[src/rtl/ascon_piso.sv]
// ascon_piso: buffers result words from the Ascon core in a small FIFO and
// shifts each one out MSB-first on sdo. valid frames each word, and valid is
// held low for GAP cycles between words.
// Ports:
//   clk, rst            interface clock, asynchronous active-high reset
//   in_data, in_valid   word offered by the core
//   in_ready            FIFO not full (combinational)
//   valid, sdo          serial frame: WIDTH cycles of valid, MSB first
//   count               words buffered, not counting the one being shifted
//   busy                serializer active or FIFO non-empty
module ascon_piso #(
  parameter int unsigned WIDTH = 32,
  parameter int unsigned DEPTH = 4,
  parameter int unsigned GAP   = 2
) (
  input  logic                       clk,
  input  logic                       rst,
  input  logic [WIDTH-1:0]           in_data,
  input  logic                       in_valid,
  output logic                       in_ready,
  output logic                       valid,
  output logic                       sdo,
  output logic [$clog2(DEPTH+1)-1:0] count,
  output logic                       busy
);

  localparam int unsigned PTR_W = $clog2(DEPTH);
  localparam int unsigned CNT_W = $clog2(DEPTH + 1);
  localparam int unsigned BIT_W = (WIDTH > 2) ? $clog2(WIDTH) : 1;
  localparam int unsigned GAP_W = (GAP > 2) ? $clog2(GAP) : 1;

  typedef enum logic [1:0] {
    ST_IDLE  = 2'd0,
    ST_SHIFT = 2'd1,
    ST_GAP   = 2'd2
  } state_t;

  state_t             state_q, state_d;
  logic               pop, push, load_gap, full, empty;
  logic [WIDTH-1:0]   mem [DEPTH];
  logic [PTR_W-1:0]   wr_ptr_q, rd_ptr_q;
  logic [CNT_W-1:0]   count_q;
  logic [WIDTH-1:0]   shreg_q;
  logic [BIT_W-1:0]   bitcnt_q;
  logic [GAP_W-1:0]   gapcnt_q;

  // A push is refused when full, even if a pop happens on the same edge.
  assign full  = (count_q == CNT_W'(DEPTH));
  assign empty = (count_q == '0);
  assign push  = in_valid && !full;
  assign count = count_q;

  // State register
  always_ff @(posedge clk or posedge rst) begin
    if (rst) state_q <= ST_IDLE;
    else     state_q <= state_d;
  end

  // Next state and FIFO pop control
  always_comb begin
    state_d  = state_q;
    pop      = 1'b0;
    load_gap = 1'b0;
    case (state_q)
      ST_IDLE: begin
        if (!empty) begin
          pop     = 1'b1;
          state_d = ST_SHIFT;
        end
      end
      ST_SHIFT: begin
        if (bitcnt_q == '0) begin
          load_gap = 1'b1;
          state_d  = ST_GAP;
        end
      end
      ST_GAP: begin
        // Pop straight from GAP so back-to-back words see no extra idle cycle
        if (gapcnt_q == '0) begin
          if (!empty) begin
            pop     = 1'b1;
            state_d = ST_SHIFT;
          end else begin
            state_d = ST_IDLE;
          end
        end
      end
      default: state_d = ST_IDLE;
    endcase
  end

  // Outputs decoded from registered state; reset clears them without a clock
  always_comb begin
    valid    = (state_q == ST_SHIFT);
    sdo      = (state_q == ST_SHIFT) && shreg_q[WIDTH-1];
    busy     = (state_q != ST_IDLE) || !empty;
    in_ready = !full;
  end

  // Shift register and bit/gap counters
  always_ff @(posedge clk or posedge rst) begin
    if (rst) begin
      shreg_q  <= '0;
      bitcnt_q <= '0;
      gapcnt_q <= '0;
    end else begin
      if (pop) begin
        shreg_q  <= mem[rd_ptr_q];
        bitcnt_q <= BIT_W'(WIDTH - 1);
      end else if (state_q == ST_SHIFT) begin
        shreg_q <= shreg_q << 1;
        if (bitcnt_q != '0) bitcnt_q <= bitcnt_q - BIT_W'(1);
      end
      if (load_gap) begin
        gapcnt_q <= GAP_W'(GAP - 1);
      end else if (state_q == ST_GAP && gapcnt_q != '0) begin
        gapcnt_q <= gapcnt_q - GAP_W'(1);
      end
    end
  end

  // FIFO storage; contents are don't-care while count is 0
  always_ff @(posedge clk) begin
    if (push) mem[wr_ptr_q] <= in_data;
  end

  // FIFO pointers wrap naturally at DEPTH (power of two)
  always_ff @(posedge clk or posedge rst) begin
    if (rst) begin
      wr_ptr_q <= '0;
      rd_ptr_q <= '0;
      count_q  <= '0;
    end else begin
      if (push) wr_ptr_q <= wr_ptr_q + PTR_W'(1);
      if (pop)  rd_ptr_q <= rd_ptr_q + PTR_W'(1);
      case ({push, pop})
        2'b10:   count_q <= count_q + CNT_W'(1);
        2'b01:   count_q <= count_q - CNT_W'(1);
        default: count_q <= count_q;
      endcase
    end
  end

endmodule

[config.mk]
export PLATFORM = ihp-sg13g2
export DESIGN_NAME = ascon_piso
export DESIGN_NICKNAME = d
export VERILOG_FILES = /design/src/rtl/ascon_piso.sv
export SDC_FILE = /design/constraint.sdc
export NUM_CORES = 1
export LEC_CHECK = 0
export BUFFER_PORTS_ARGS = -buffer_cell sg13g2_buf_2
export CAP_MARGIN = 20
export CORE_ASPECT_RATIO = 1.1
export CORE_MARGIN = 20
export CORE_UTILIZATION = 55
export DETAILED_ROUTE_END_ITERATION = 6
export HOLD_SLACK_MARGIN = 0.03
export PLACE_DENSITY = 0.76
export REMOVE_ABC_BUFFERS = 1
export SYNTH_ARGS = -nofsm -noshare
export SYNTH_HDL_FRONTEND = slang
export SYNTH_SLANG_ARGS = --single-unit
export TNS_END_PERCENT = 30
[constraint.sdc]
create_clock -name clk -period 3.96 [get_ports clk]
set_input_delay 0.792 -clock clk [delete_from_list [all_inputs] [get_ports clk]]
set_output_delay 0.792 -clock clk [all_outputs]
set_load 0.02 [all_outputs]
==> results of run 1 <==
how the worst min path moves through the flow:
stage                startpoint           to  slack, ns  cells after the start
global placement     shreg_q[0]   shreg_q[0]       0.28                      2
finish              shreg_q[19]  shreg_q[19]       0.29                      2
detailed placement  shreg_q[19]  shreg_q[19]       0.29                      2
global route         shreg_q[0]   shreg_q[0]       0.31                      2
CTS                 shreg_q[19]  shreg_q[19]       0.29                      2
floorplan           shreg_q[19]  shreg_q[19]       0.26                      2
registers in the layout (all words and copies together) (netlist names):
name	count
count	3
gapcnt_q	1
state_q	2
bitcnt_q	5
rd_ptr_q	2
mem	128
wr_ptr_q	2
shreg_q	32
layer usage:
metal,global-route usage (%),routed length (µm)
Metal2,18.96,12520
Metal5,0,0
Metal3,11.66,9633
Metal4,0,123
worst max-delay path: stages:
cell	delay, ns
sg13g2_buf_2	0.06
sg13g2_inv_1	0.05
sg13g2_a21oi_2	0.17
sg13g2_nand3b_1	0.34
sg13g2_buf_1	0.28
sg13g2_buf_1	0.25
sg13g2_mux2_1	0.18
metrics by stage:
step           utilization (%)  power [mW]  setup slack (ns)
5_1_grt                  66.43       7.883             2.010
2_1_floorplan                -       5.393             1.513
6_report                 66.43       7.561             2.093
4_1_cts                  66.43       7.595             2.080
3_3_place_gp             60.26       5.703             1.795
3_5_place_dp             60.26       5.793             1.738
where the power goes:
part | total, mW | internal (mW) | switching (mW)
registers | 3.94 | 3.60 | 0.343
clock network | 1.78 | 1.21 | 0.572
logic | 1.83 | 1.13 | 0.705
synthesized netlist by cell type:
library cell     number
sg13g2_or3_1          1
sg13g2_buf_4          6
sg13g2_and3_1         2
sg13g2_dfrbpq_1     175
sg13g2_and2_1        17
sg13g2_o21ai_1       25
sg13g2_mux4_1        32
sg13g2_inv_1          7
sg13g2_buf_1          9
sg13g2_a221oi_1       2
sg13g2_a21oi_1       20
sg13g2_nor2b_1        2
sg13g2_nand2b_1       3
sg13g2_nand3b_1       2
sg13g2_nor3_1         3
sg13g2_xnor2_1        4
sg13g2_buf_8         10
sg13g2_mux2_1       155
sg13g2_nand2_2        1
sg13g2_xor2_1         1
sg13g2_buf_16         6
sg13g2_a21oi_2        2
sg13g2_a21o_1         1
sg13g2_buf_2          6
sg13g2_nand2_1       27
sg13g2_tiehi          1
sg13g2_a22oi_1        1
sg13g2_nand3_1       11
sg13g2_nor2_1         4
sg13g2_nor2_2         1
cells by family after synthesis:
family | after synthesis
and+or+nand+nor | 74
xor gates and xnor gates | 5
buffers and inverters | 44
other | 1
DFF | 175
muxes | 187
AOI/OAI and AO/OA | 51
layout make-up:
type / instances / area (µm²)
Clock inverter: 15 / 81.65
Fill cell: 1104 / 8629
Inverter: 7 / 38.10
Multi-Input combinational cell: 317 / 5231
Sequential cell: 175 / 8573
Clock buffer: 49 / 1504
Tie cell: 128 / 929.0
Timing Repair Buffer: 89 / 720.3
==> out/summary.md, run 1 <==
## Synthesis
• **count of cell types in the netlist** 30
• **sequential-to-total area share from yosys stat** 58.86%
• **share of the synthesized area in the top cell type** 58.86%
• **warning count from the yosys run** 1
• **cell area after synthesis** 14,560 µm²
• **cell count after synthesis** 537
• **ranking of synthesized cells by area** sg13g2_dfrbpq_1, sg13g2_mux2_1, sg13g2_mux4_1, sg13g2_buf_16, sg13g2_buf_8
• **post-synthesis simple-gate area fraction** 4.373%
• **syn_area_per_cell** 27.12 µm²
• **FF+latch count, synth** 175
• **share of the synthesized area in compound gates (AO/OA/AOI/OAI)** 3.363%
• **library cell occupying the most area in the post-synthesis netlist** sg13g2_dfrbpq_1
• **dominant combinational cell family by area after synthesis** multiplexers
• **multiplexer share of the synthesized area** 27.68%
• **area share of xor/xnor cells in the synthesized design** 0.4983%

## Pwr
• **Worst VDD drop** 0.005190 V
• **power density over the cells** 442.8 nW/µm²
• **leakage power** 677.1 nW

## Timing
• **share of the clock period used by the worst path** 47.14%
• **Setup TNS Final** 0 ns
• **minimum clock period** 1.867 ns
• **number of endpoints with negative hold slack in the final report** 0
• **pins over their fanout limit** 1
• **FMAX** 535.7 MHz
• **clk_skew** 0.009802 ns
• **Worst Max-Slew Pin Slew** 0.4081 ns
• **number of setup violations in the final report** 0
• **RSZ-0062 raised after global routing** false
• **worst hold slack after final layout** 0.2937 ns
• **total count of max-transition violations in the final report** 0
• **tightest slew margin relative to the limit** 83.72%

## Placement
• **Port Buffer Count** 41
• **global placement routability congestion** 0.4996
• **dpl cell area** 15,490 µm²
• **Detail Placement HPWL** 16,290 µm
• **placed cells** 716

## Final layout
• **final net count** 802
• **post-route insts no fill** 780
• **diode count** 0
• **most frequent cells in the layout** sg13g2_dfrbpq_1, sg13g2_mux2_1, sg13g2_tiehi, sg13g2_buf_1, sg13g2_buf_2
• **commonest non-fill, non-tap cell in the layout** sg13g2_dfrbpq_1
• **ratio of cells with drive above 1 in the final layout** 12.05%
• **final cell area excluding filler cells** 17,080 µm²
• **Area Overhead vs Synth** 17.25%

## Critical path
• **setup slack of the worst register-to-register path** 2.26 ns
• **worst setup path endpoint** mem[2][12]
• **Critical Path End Type** flop
• **worst flop-to-flop path endpoint** mem[2][12]
• **Worst Path Max Fanout** 8
• **critical path launch point type** primary input
• **category of the most critical setup path** primary input to flop
• **arrival time worst endpoint** 2.12 ns
• **worst reg2reg path depth** 6
• **launching point of the worst reg2reg path** count[1]
• **start point of the critical path** in_valid
• **required time reported for the critical path endpoint** 4.22 ns

## Global route
• **first-pass GRT wire length** 35,580 µm
• **number of global-route vias before repair** 5,172
• **GR Util All Layers** 7.446%
• **initial antenna violation count** 0
• **GRT overflow** 0
• **largest net degree at the start of global routing** 17

## Die
• **Die Outline Area** 41,110 µm²
• **area of the core region** 25,710 µm²
• **num rows** 44
• **initial standard-cell utilization of the core** 56.66%
• **Die Height** 210.7 µm
• **n_taps** 0
• **die span in x** 195.2 µm
• **I/O pin cnt** 42

## Drt
• **wire length per cell after detailed routing** 28.55 µm
• **number of detailed-routing iterations run before antenna repair** 4
• **DR vias** 4,614
• **drt via density** 5.915
• **remaining number of nets flagged by the antenna check after routing** 0
• **violation count after the first detailed-route iteration** 173
• **# DRC** 0
• **routed wire length** 22,270 µm

## Hold path
• **worst min-delay path class** flop to flop

## Clock tree
• **TritonCTS Sinks** 175
• **insertion delay of the later-clocked pin in the worst-skew pair** 0.38 ns
• **post-cts hold buffer count** 0
• **# H-tree levels** 5
• **buffer depth of the longest clock path** 3
• **number of buffers created by CTS** 49
• **Resized Gates After CTS** 0
• **post-CTS clock slew at the launch and capture registers of the worst setup and hold paths** 0.03 ns
• **TritonCTS clock tree** done
• **post-CTS setup buffer count** 0
• **CTS Root Cell** sg13g2_buf_8

## Outcome
• **result of the run** finished with violations
• **violations in the final reports** fanout limit

## Flow run
• **Max-cap violations** 0

No activity file was read; power rests on OpenSTA's default activity.
==> run 2: changes to the inputs <==
--- a/config.mk
+++ b/config.mk
@@ -5,6 +5,7 @@
 export SDC_FILE = /design/constraint.sdc
 export NUM_CORES = 1
 export LEC_CHECK = 0
+export ABC_AREA = 1
 export BUFFER_PORTS_ARGS = -buffer_cell sg13g2_buf_2
 export CAP_MARGIN = 20
 export CORE_ASPECT_RATIO = 1.1
@@ -12,7 +13,7 @@
 export CORE_UTILIZATION = 55
 export DETAILED_ROUTE_END_ITERATION = 6
 export HOLD_SLACK_MARGIN = 0.03
-export PLACE_DENSITY = 0.76
+export PLACE_DENSITY = 0.79
 export REMOVE_ABC_BUFFERS = 1
 export SYNTH_ARGS = -nofsm -noshare
 export SYNTH_HDL_FRONTEND = slang
==> constraint.sdc (replaced) <==
create_clock -name clk -period 1.7 [get_ports clk]
set_input_delay 0.34 -clock clk [delete_from_list [all_inputs] [get_ports clk]]
set_output_delay 0.34 -clock clk [all_outputs]
set_load 0.02 [all_outputs]
==> run 2 against run 1 <==
Compared with the run above: the run still ends with fanout limit unresolved; hold slack worse by 0.095 ns; via count is 46% higher; routed wire length is 16% higher; clock skew is 0.0025 ns lower; power is 120% higher; global-route usage is 0.85 points higher; sequential power is 120% higher; synthesized cell count is 71% higher; sequential cell count stayed put; core utilization is 0.47 points lower; register-to-register slack worse by 1.9 ns; design area is 4.4% higher; largest power group unchanged.
==> out/summary.md, run 2 <==
## Final layout
• **register containing the most flip-flops in the final layout** mem
• **Area Overhead vs Synth** 16.47%
• **footprint of the flip-flops and latches** 8573 µm², unchanged
• **ratio of cells with drive above 1 in the final layout** 11.44%, -0.61 points
• **Regs by FF count** mem (128), shreg_q (32), bitcnt_q (5)
• **diode count** 0, unchanged
• **area occupied by multi-input gates** 4981 µm², -4.8%
• **final cell area excluding filler cells** 17,830 µm², +4.4%
• **most frequent cells in the layout** sg13g2_o21ai_1, sg13g2_nand2_1, sg13g2_dfrbpq_1, sg13g2_tiehi, sg13g2_inv_1
• **final net count** 1,211, +51%
• **Layout fillers** 1,345, +22%
• **final standard cell utilization of the core** 65.96%, -0.47 points
• **commonest non-fill, non-tap cell in the layout** sg13g2_o21ai_1
• **number of flip-flops in the largest register** 128, unchanged

## Synthesis
• **share of the synthesized area in the top cell type** 56.01%, -2.9 points
• **count of cell types in the netlist** 26, -13%
• **ranking of synthesized cells by area** sg13g2_dfrbpq_1, sg13g2_o21ai_1, sg13g2_nand2_1, sg13g2_nand3_1, sg13g2_a21oi_1
• **library cell occupying the most area in the post-synthesis netlist** sg13g2_dfrbpq_1
• **warning count from the yosys run** 1, unchanged
• **cell count after synthesis** 920, +71%
• **top-count cell post-synth** sg13g2_o21ai_1
• **sequential-to-total area share from yosys stat** 56.01%, -2.9 points
• **cell area after synthesis** 15,310 µm², +5.1%
• **leading post-synthesis cells by instance count** sg13g2_o21ai_1, sg13g2_nand2_1, sg13g2_dfrbpq_1
• **syn_area_per_cell** 16.64 µm², -39%
• **FF+latch count, synth** 175, unchanged
• **Main synth FF type** sg13g2_dfrbpq_1

## Timing
• **pins over their fanout limit** 1, unchanged
• **number of setup violations in the final report** 0, unchanged
• **Setup TNS Final** 0 ns, unchanged
• **tightest slew margin relative to the limit** 87.23%, +3.5 points
• **RSZ-0062 raised after global routing** false
• **number of endpoints with negative hold slack in the final report** 0, unchanged
• **minimum clock period** 1.401 ns
• **share of the clock period used by the worst path** 82.40%
• **clk_skew** 0.007324 ns, -0.002478 ns
• **total count of max-transition violations in the final report** 0, unchanged
• **worst hold slack after final layout** 0.1991 ns, -0.09461 ns
• **FMAX** 713.9 MHz
• **Worst Max-Slew Pin Slew** 0.3203 ns, -0.08780 ns

## Clock tree
• **# H-tree levels** 5, unchanged
• **Resized Gates After CTS** 0, unchanged
• **buffer depth of the longest clock path** 3, unchanged
• **post-cts hold buffer count** 0, unchanged
• **TritonCTS clock tree** done
• **TritonCTS Sinks** 175, unchanged
• **insertion delay of the later-clocked pin in the worst-skew pair** 0.38 ns, about the same
• **number of buffers created by CTS** 49, unchanged
• **post-CTS setup buffer count** 0, unchanged
• **post-CTS clock slew at the launch and capture registers of the worst setup and hold paths** 0.03 ns, about the same
• **CTS Root Cell** sg13g2_buf_8

## Global route
• **largest net degree at the start of global routing** 17, unchanged
• **GRT overflow** 0, unchanged
• **first-pass GRT wire length** 41,650 µm, +17%
• **GR Util All Layers** 8.296%, +0.85 points
• **number of global-route vias before repair** 6,639, +28%
• **initial antenna violation count** 0, unchanged

## Die
• **area of the core region** 27,030 µm², +5.1%
• **initial standard-cell utilization of the core** 56.64%, about the same
• **num rows** 45, +2.3%
• **I/O pin cnt** 42, unchanged
• **die span in x** 199.1 µm, +2.0%
• **Die Height** 215.0 µm, +2.0%
• **Die Outline Area** 42,790 µm², +4.1%
• **n_taps** 0, unchanged

## Pwr
• **P_int** 12.41 mW, +110%
• **Worst VDD drop** 0.01300 V, +150%
• **clock network fraction of design power** 24.8%, +1.2 points
• **switching power** 4.415 mW, +170%
• **power density over the cells** 944.0 nW/µm², +110%
• **fraction of power spent switching nets** 26.24%, +4.8 points
• **leakage power** 682.3 nW, +0.77%
• **fraction of power consumed by combinational cells** 22.6%, -1.7 points
• **proportion of power drawn by flip-flops and latches** 52.6%, +0.4 points
• **Tot Pwr** 16.83 mW, +120%

## Critical path
• **arrival time worst endpoint** 1.06 ns, -1.06 ns
• **worst reg2reg path depth** 7, +1
• **start point of the critical path** state_q[1]
• **critical path launch point type** flop
• **worst setup path endpoint** valid
• **launching point of the worst reg2reg path** count[0]
• **setup slack of the worst register-to-register path** 0.37 ns, -1.89 ns
• **Critical Path End Type** output port
• **worst flop-to-flop path endpoint** mem[2][2]
• **required time reported for the critical path endpoint** 1.36 ns, -2.86 ns
• **category of the most critical setup path** flop to output port
• **Worst Path Max Fanout** 6, -2

## Placement
• **Port Buffer Count** 41, unchanged
• **Detail Placement HPWL** 18,720 µm, +15%
• **dpl cell area** 16,240 µm², +4.8%
• **global placement routability congestion** 0.4828, -3.4%

## Drt
• **total routed wire length on the Metal2 layer** 14,140 µm, +13%
• **violation count after the first detailed-route iteration** 355, +110%
• **routed wire length** 25,810 µm, +16%
• **DR vias** 6,716, +46%
• **remaining number of nets flagged by the antenna check after routing** 0, unchanged
• **wire length per cell after detailed routing** 21.70 µm, -24%
• **number of detailed-routing iterations run before antenna repair** 5, +1
• **# DRC** 0, unchanged
• **Metal4 Routed Length** 827 µm, +570%
• **drt via density** 5.648, -4.5%
• **Metal3 wire length** 10,820 µm, +12%

## Flow run
• **Max-cap violations** 0, unchanged

## Outcome
• **result of the run** finished with violations
• **violations in the final reports** fanout limit

## Hold path
• **worst min-delay path class** primary input to flop

-- run 2: logic make-up after synthesis --
group	Yosys count	synth area share, %
AOI/OAI and AO/OA	261	15.55
xor gates and xnor gates	6	0.5690
buffers and inverters	170	11.40
DFF	175	56.01
muxes	2	0.2371
other	1	0.04742
and+or+nand+nor	305	16.18
-- run 2: area by class of cell --
cell class                 instances  area share, %
clock buffer                      49          8.438
clock inverter                    15         0.4580
inverter                         108          3.308
multi-input combinational        574          27.94
sequential                       175          48.09
tie                              128          5.211
timing repair buffer             140          6.555
-- run 2: worst max-delay path, stage by stage (launching register included) --
cell and delay (ns):
sg13g2_dfrbpq_1 0.17, sg13g2_inv_1 0.05, sg13g2_nand2_2 0.13, sg13g2_inv_2 0.07
sg13g2_buf_1 0.13, sg13g2_buf_2 0.13
-- run 2: how the worst min path moves through the flow --
stage / start / end / slack [ns] / cells past startpoint
2_1_floorplan: mem[0][1] / mem[0][1] / 0.27 / 2
3_3_place_gp: mem[0][1] / mem[0][1] / 0.28 / 2
3_5_place_dp: mem[1][30] / mem[1][30] / 0.28 / 2
4_1_cts: in_data[28] / mem[2][28] / 0.18 / 3
5_1_grt: in_data[28] / mem[0][28] / 0.19 / 3
6_report: in_data[13] / mem[2][13] / 0.20 / 3
-- run 2: through the flow --
| step | std cells | setup WS, ns |
|---|---|---|
| after floorplan | 985 | -0.8186 |
| after global placement | 1125 | 0.3036 |
| after detailed placement | 1125 | 0.2990 |
| after CTS | 1189 | 0.2717 |
| after global routing | 1189 | 0.2181 |
| final | 1189 | 0.2992 |
-- run 2: power by group through the flow --
stage / Clock, mW / Sequential [mW] / Combinational (mW)
6_report: 4.17 / 8.85 / 3.81
5_1_grt: 4.38 / 8.98 / 4.32
4_1_cts: 4.19 / 8.86 / 3.80
3_5_place_dp: 0 / 8.89 / 3.73
3_3_place_gp: 0 / 8.86 / 3.57
2_1_floorplan: 0 / 8.89 / 2.43
-- run 2: metal layers --
layer	share of wire, %	up-vias	global-route usage [%]
Metal1	-	3532	-
Metal2	55	3031	21.76
Metal3	42	151	12.45
Metal4	3.2	2	0.06303
Metal5	0.074	-	0
==> run 3: changes to the inputs <==
--- a/config.mk
+++ b/config.mk
@@ -5,7 +5,7 @@
 export SDC_FILE = /design/constraint.sdc
 export NUM_CORES = 1
 export LEC_CHECK = 0
-export ABC_AREA = 1
+export ABC_AREA = 0
 export BUFFER_PORTS_ARGS = -buffer_cell sg13g2_buf_2
 export CAP_MARGIN = 20
 export CORE_ASPECT_RATIO = 1.1
@@ -13,7 +13,7 @@
 export CORE_UTILIZATION = 55
 export DETAILED_ROUTE_END_ITERATION = 6
 export HOLD_SLACK_MARGIN = 0.03
-export PLACE_DENSITY = 0.79
+export PLACE_DENSITY = 0.76
 export REMOVE_ABC_BUFFERS = 1
 export SYNTH_ARGS = -nofsm -noshare
 export SYNTH_HDL_FRONTEND = slang
==> constraint.sdc (replaced) <==
create_clock -name clk -period 1.46 [get_ports clk]
set_input_delay 0.292 -clock clk [delete_from_list [all_inputs] [get_ports clk]]
set_output_delay 0.292 -clock clk [all_outputs]
set_load 0.02 [all_outputs]
==> run 3 against run 2 <==
Compared with the run above: the flow still finishes with violations (fanout limit); routed wire length down 14%; setup slack worse by 0.17 ns; clock-buffer cell count unchanged; largest cell class unchanged; hold slack worse by 0.069 ns; design area down 2.6%; power up 23%; final cell count down 33%; first-iteration DRC count down 45%; critical endpoint is now busy.
==> out/summary.md, run 3 (same netlist as run 1, synthesis figures left out) <==
## Critical path
• **category of the most critical setup path** flop to output port
• **setup slack of the worst register-to-register path** 0.14 ns, -0.23 ns
• **worst reg2reg path depth** 7, unchanged
• **launching point of the worst reg2reg path** count[1]
• **required time reported for the critical path endpoint** 1.17 ns, -0.19 ns
• **worst flop-to-flop path endpoint** mem[1][4]
• **Critical Path End Type** output port
• **arrival time worst endpoint** 1.04 ns, -0.02 ns
• **start point of the critical path** count[2]
• **worst setup path endpoint** busy
• **Worst Path Max Fanout** 8, +2
• **critical path launch point type** flop

## Drt
• **number of detailed-routing iterations run before antenna repair** 5, unchanged
• **Metal4 Routed Length** 151 µm, -82%
• **total routed wire length on the Metal2 layer** 12,680 µm, -10%
• **DR vias** 4,701, -30%
• **remaining number of nets flagged by the antenna check after routing** 0, unchanged
• **Metal3 wire length** 9310 µm, -14%
• **drt via density** 5.936, +5.1%
• **violation count after the first detailed-route iteration** 197, -45%
• **routed wire length** 22,150 µm, -14%
• **# DRC** 0, unchanged
• **wire length per cell after detailed routing** 27.96 µm, +29%

## Hold path
• **worst min-delay path class** primary input to flop

## Clock tree
• **post-cts hold buffer count** 0, unchanged
• **CTS Root Cell** sg13g2_buf_8
• **number of buffers created by CTS** 49, unchanged
• **post-CTS clock slew at the launch and capture registers of the worst setup and hold paths** 0.03 ns, about the same
• **buffer depth of the longest clock path** 3, unchanged
• **insertion delay of the later-clocked pin in the worst-skew pair** 0.37 ns, about the same
• **# H-tree levels** 5, unchanged
• **TritonCTS clock tree** done
• **TritonCTS Sinks** 175, unchanged

## Final layout
• **final cell area excluding filler cells** 17,350 µm², -2.6%
• **number of flip-flops in the largest register** 128, unchanged
• **Area Overhead vs Synth** 19.16%
• **register containing the most flip-flops in the final layout** mem
• **final net count** 814, -33%
• **commonest non-fill, non-tap cell in the layout** sg13g2_dfrbpq_1
• **diode count** 0, unchanged
• **Regs by FF count** mem (128), shreg_q (32), bitcnt_q (5)
• **ratio of cells with drive above 1 in the final layout** 15.53%, +4.1 points
• **most frequent cells in the layout** sg13g2_dfrbpq_1, sg13g2_mux2_1, sg13g2_tiehi, sg13g2_buf_2, sg13g2_buf_8

## Global route
• **GRT overflow** 0, unchanged
• **largest net degree at the start of global routing** 17, unchanged
• **first-pass GRT wire length** 35,440 µm, -15%
• **initial antenna violation count** 0, unchanged
• **number of global-route vias before repair** 5,177, -22%
• **GR Util All Layers** 7.436%, -0.86 points

## Timing
• **RSZ-0062 raised after global routing** false
• **number of setup violations in the final report** 0, unchanged
• **minimum clock period** 1.329 ns
• **pins over their fanout limit** 1, unchanged
• **tightest slew margin relative to the limit** 88.51%, +1.3 points
• **number of endpoints with negative hold slack in the final report** 0, unchanged
• **Worst Max-Slew Pin Slew** 0.2881 ns, -0.03217 ns
• **FMAX** 752.2 MHz
• **Setup TNS Final** 0 ns, unchanged
• **final setup slack of the worst path** 0.1306 ns, -0.1686 ns
• **share of the clock period used by the worst path** 91.06%
• **total count of max-transition violations in the final report** 0, unchanged
• **clk_skew** 0.004085 ns, -0.003240 ns

## Placement
• **worst slack at placement** 0.08085 ns, -0.2182 ns
• **global placement routability congestion** 0.5019, +4.0%
• **Detail Placement HPWL** 16,080 µm, -14%
• **dpl cell area** 15,760 µm², -3.0%
• **Port Buffer Count** 41, unchanged

## Flow run
• **Max-cap violations** 0, unchanged

## Die
• **area of the core region** 25,710 µm², -4.9%
• **die span in x** 195.2 µm, -2.0%
• **Die Outline Area** 41,110 µm², -3.9%
• **I/O pin cnt** 42, unchanged
• **initial standard-cell utilization of the core** 56.66%, about the same
• **Die Height** 210.7 µm, -2.0%
• **num rows** 44, -2.2%
• **n_taps** 0, unchanged

## Pwr
• **power density over the cells** 1191 nW/µm², +26%
• **leakage power** 669.0 nW, -2.0%
• **Worst VDD drop** 0.01015 V, -22%

## Outcome
• **result of the run** finished with violations
• **violations in the final reports** fanout limit

## run 3: cell count changes in the layout (fill, tap and decap cells not counted), sizes merged, moves of 32 or more
cell,change
mux2,+153
mux4,+32
buf,-39
nand2,-171
inv,-101
a21oi,-44
nand3,-69
o21ai,-167
## run 3: how the worst min path moves through the flow
| stage | from | end | slack (ns) | depth (start not counted) |
|---|---|---|---|---|
| floorplan | shreg_q[19] | shreg_q[19] | 0.26 | 2 |
| global placement | shreg_q[19] | shreg_q[19] | 0.28 | 2 |
| detailed placement | shreg_q[0] | shreg_q[0] | 0.29 | 2 |
| CTS | in_data[30] | mem[3][30] | 0.11 | 2 |
| global route | in_data[30] | mem[2][30] | 0.11 | 2 |
| finish | in_data[30] | mem[3][30] | 0.13 | 2 |
## run 3: final cells by class
class / count / area (µm²)
Clock buffer: 49 / 1504
Timing Repair Buffer: 101 / 996.1
Inverter: 7 / 39.92
Fill cell: 1078 / 8352
Multi-Input combinational cell: 317 / 5231
Tie cell: 128 / 929.0
Sequential cell: 175 / 8573
Clock inverter: 15 / 81.65
## run 3: layer usage
layer | vias to the layer above | GRT usage (%) | part of all wire [%]
Metal3 | 32 | 11.13 | 42
Metal1 | 2499 | - | -
Metal5 | - | 0 | 0.0090
Metal2 | 2168 | 19.61 | 57
Metal4 | 2 | 0 | 0.68
## run 3: worst max-delay path, cell delays in order (launching register included)
cell,delay (ns)
sg13g2_dfrbpq_1,0.24
sg13g2_nor3_1,0.20
sg13g2_nand3_1,0.12
sg13g2_buf_2,0.11
## run 3: what timing repair did
action | in CTS | in global routing
setup buffers | 1 | 0
resized for setup | 1 | 2
setup endpoints to repair | 2 | 10
## run 3: metrics by stage
step / cells / hold WS (ns) / util (%) / total power, mW
after floorplan: 627 / 0.2645 / - / 14.63
after global placement: 727 / 0.2768 / 61.29 / 15.67
after detailed placement: 727 / 0.2883 / 61.29 / 15.88
after CTS: 792 / 0.1079 / 67.50 / 20.77
after global routing: 792 / 0.1061 / 67.51 / 21.55
final: 792 / 0.1301 / 67.51 / 20.67
## run 3: report_power, final
group | total (mW) | switching (mW) | internal (mW)
sequential | 10.7 | 0.909 | 9.77
clock | 4.83 | 1.55 | 3.28
combinational | 5.16 | 1.94 | 3.21
total | 20.7 | 4.40 | 16.3
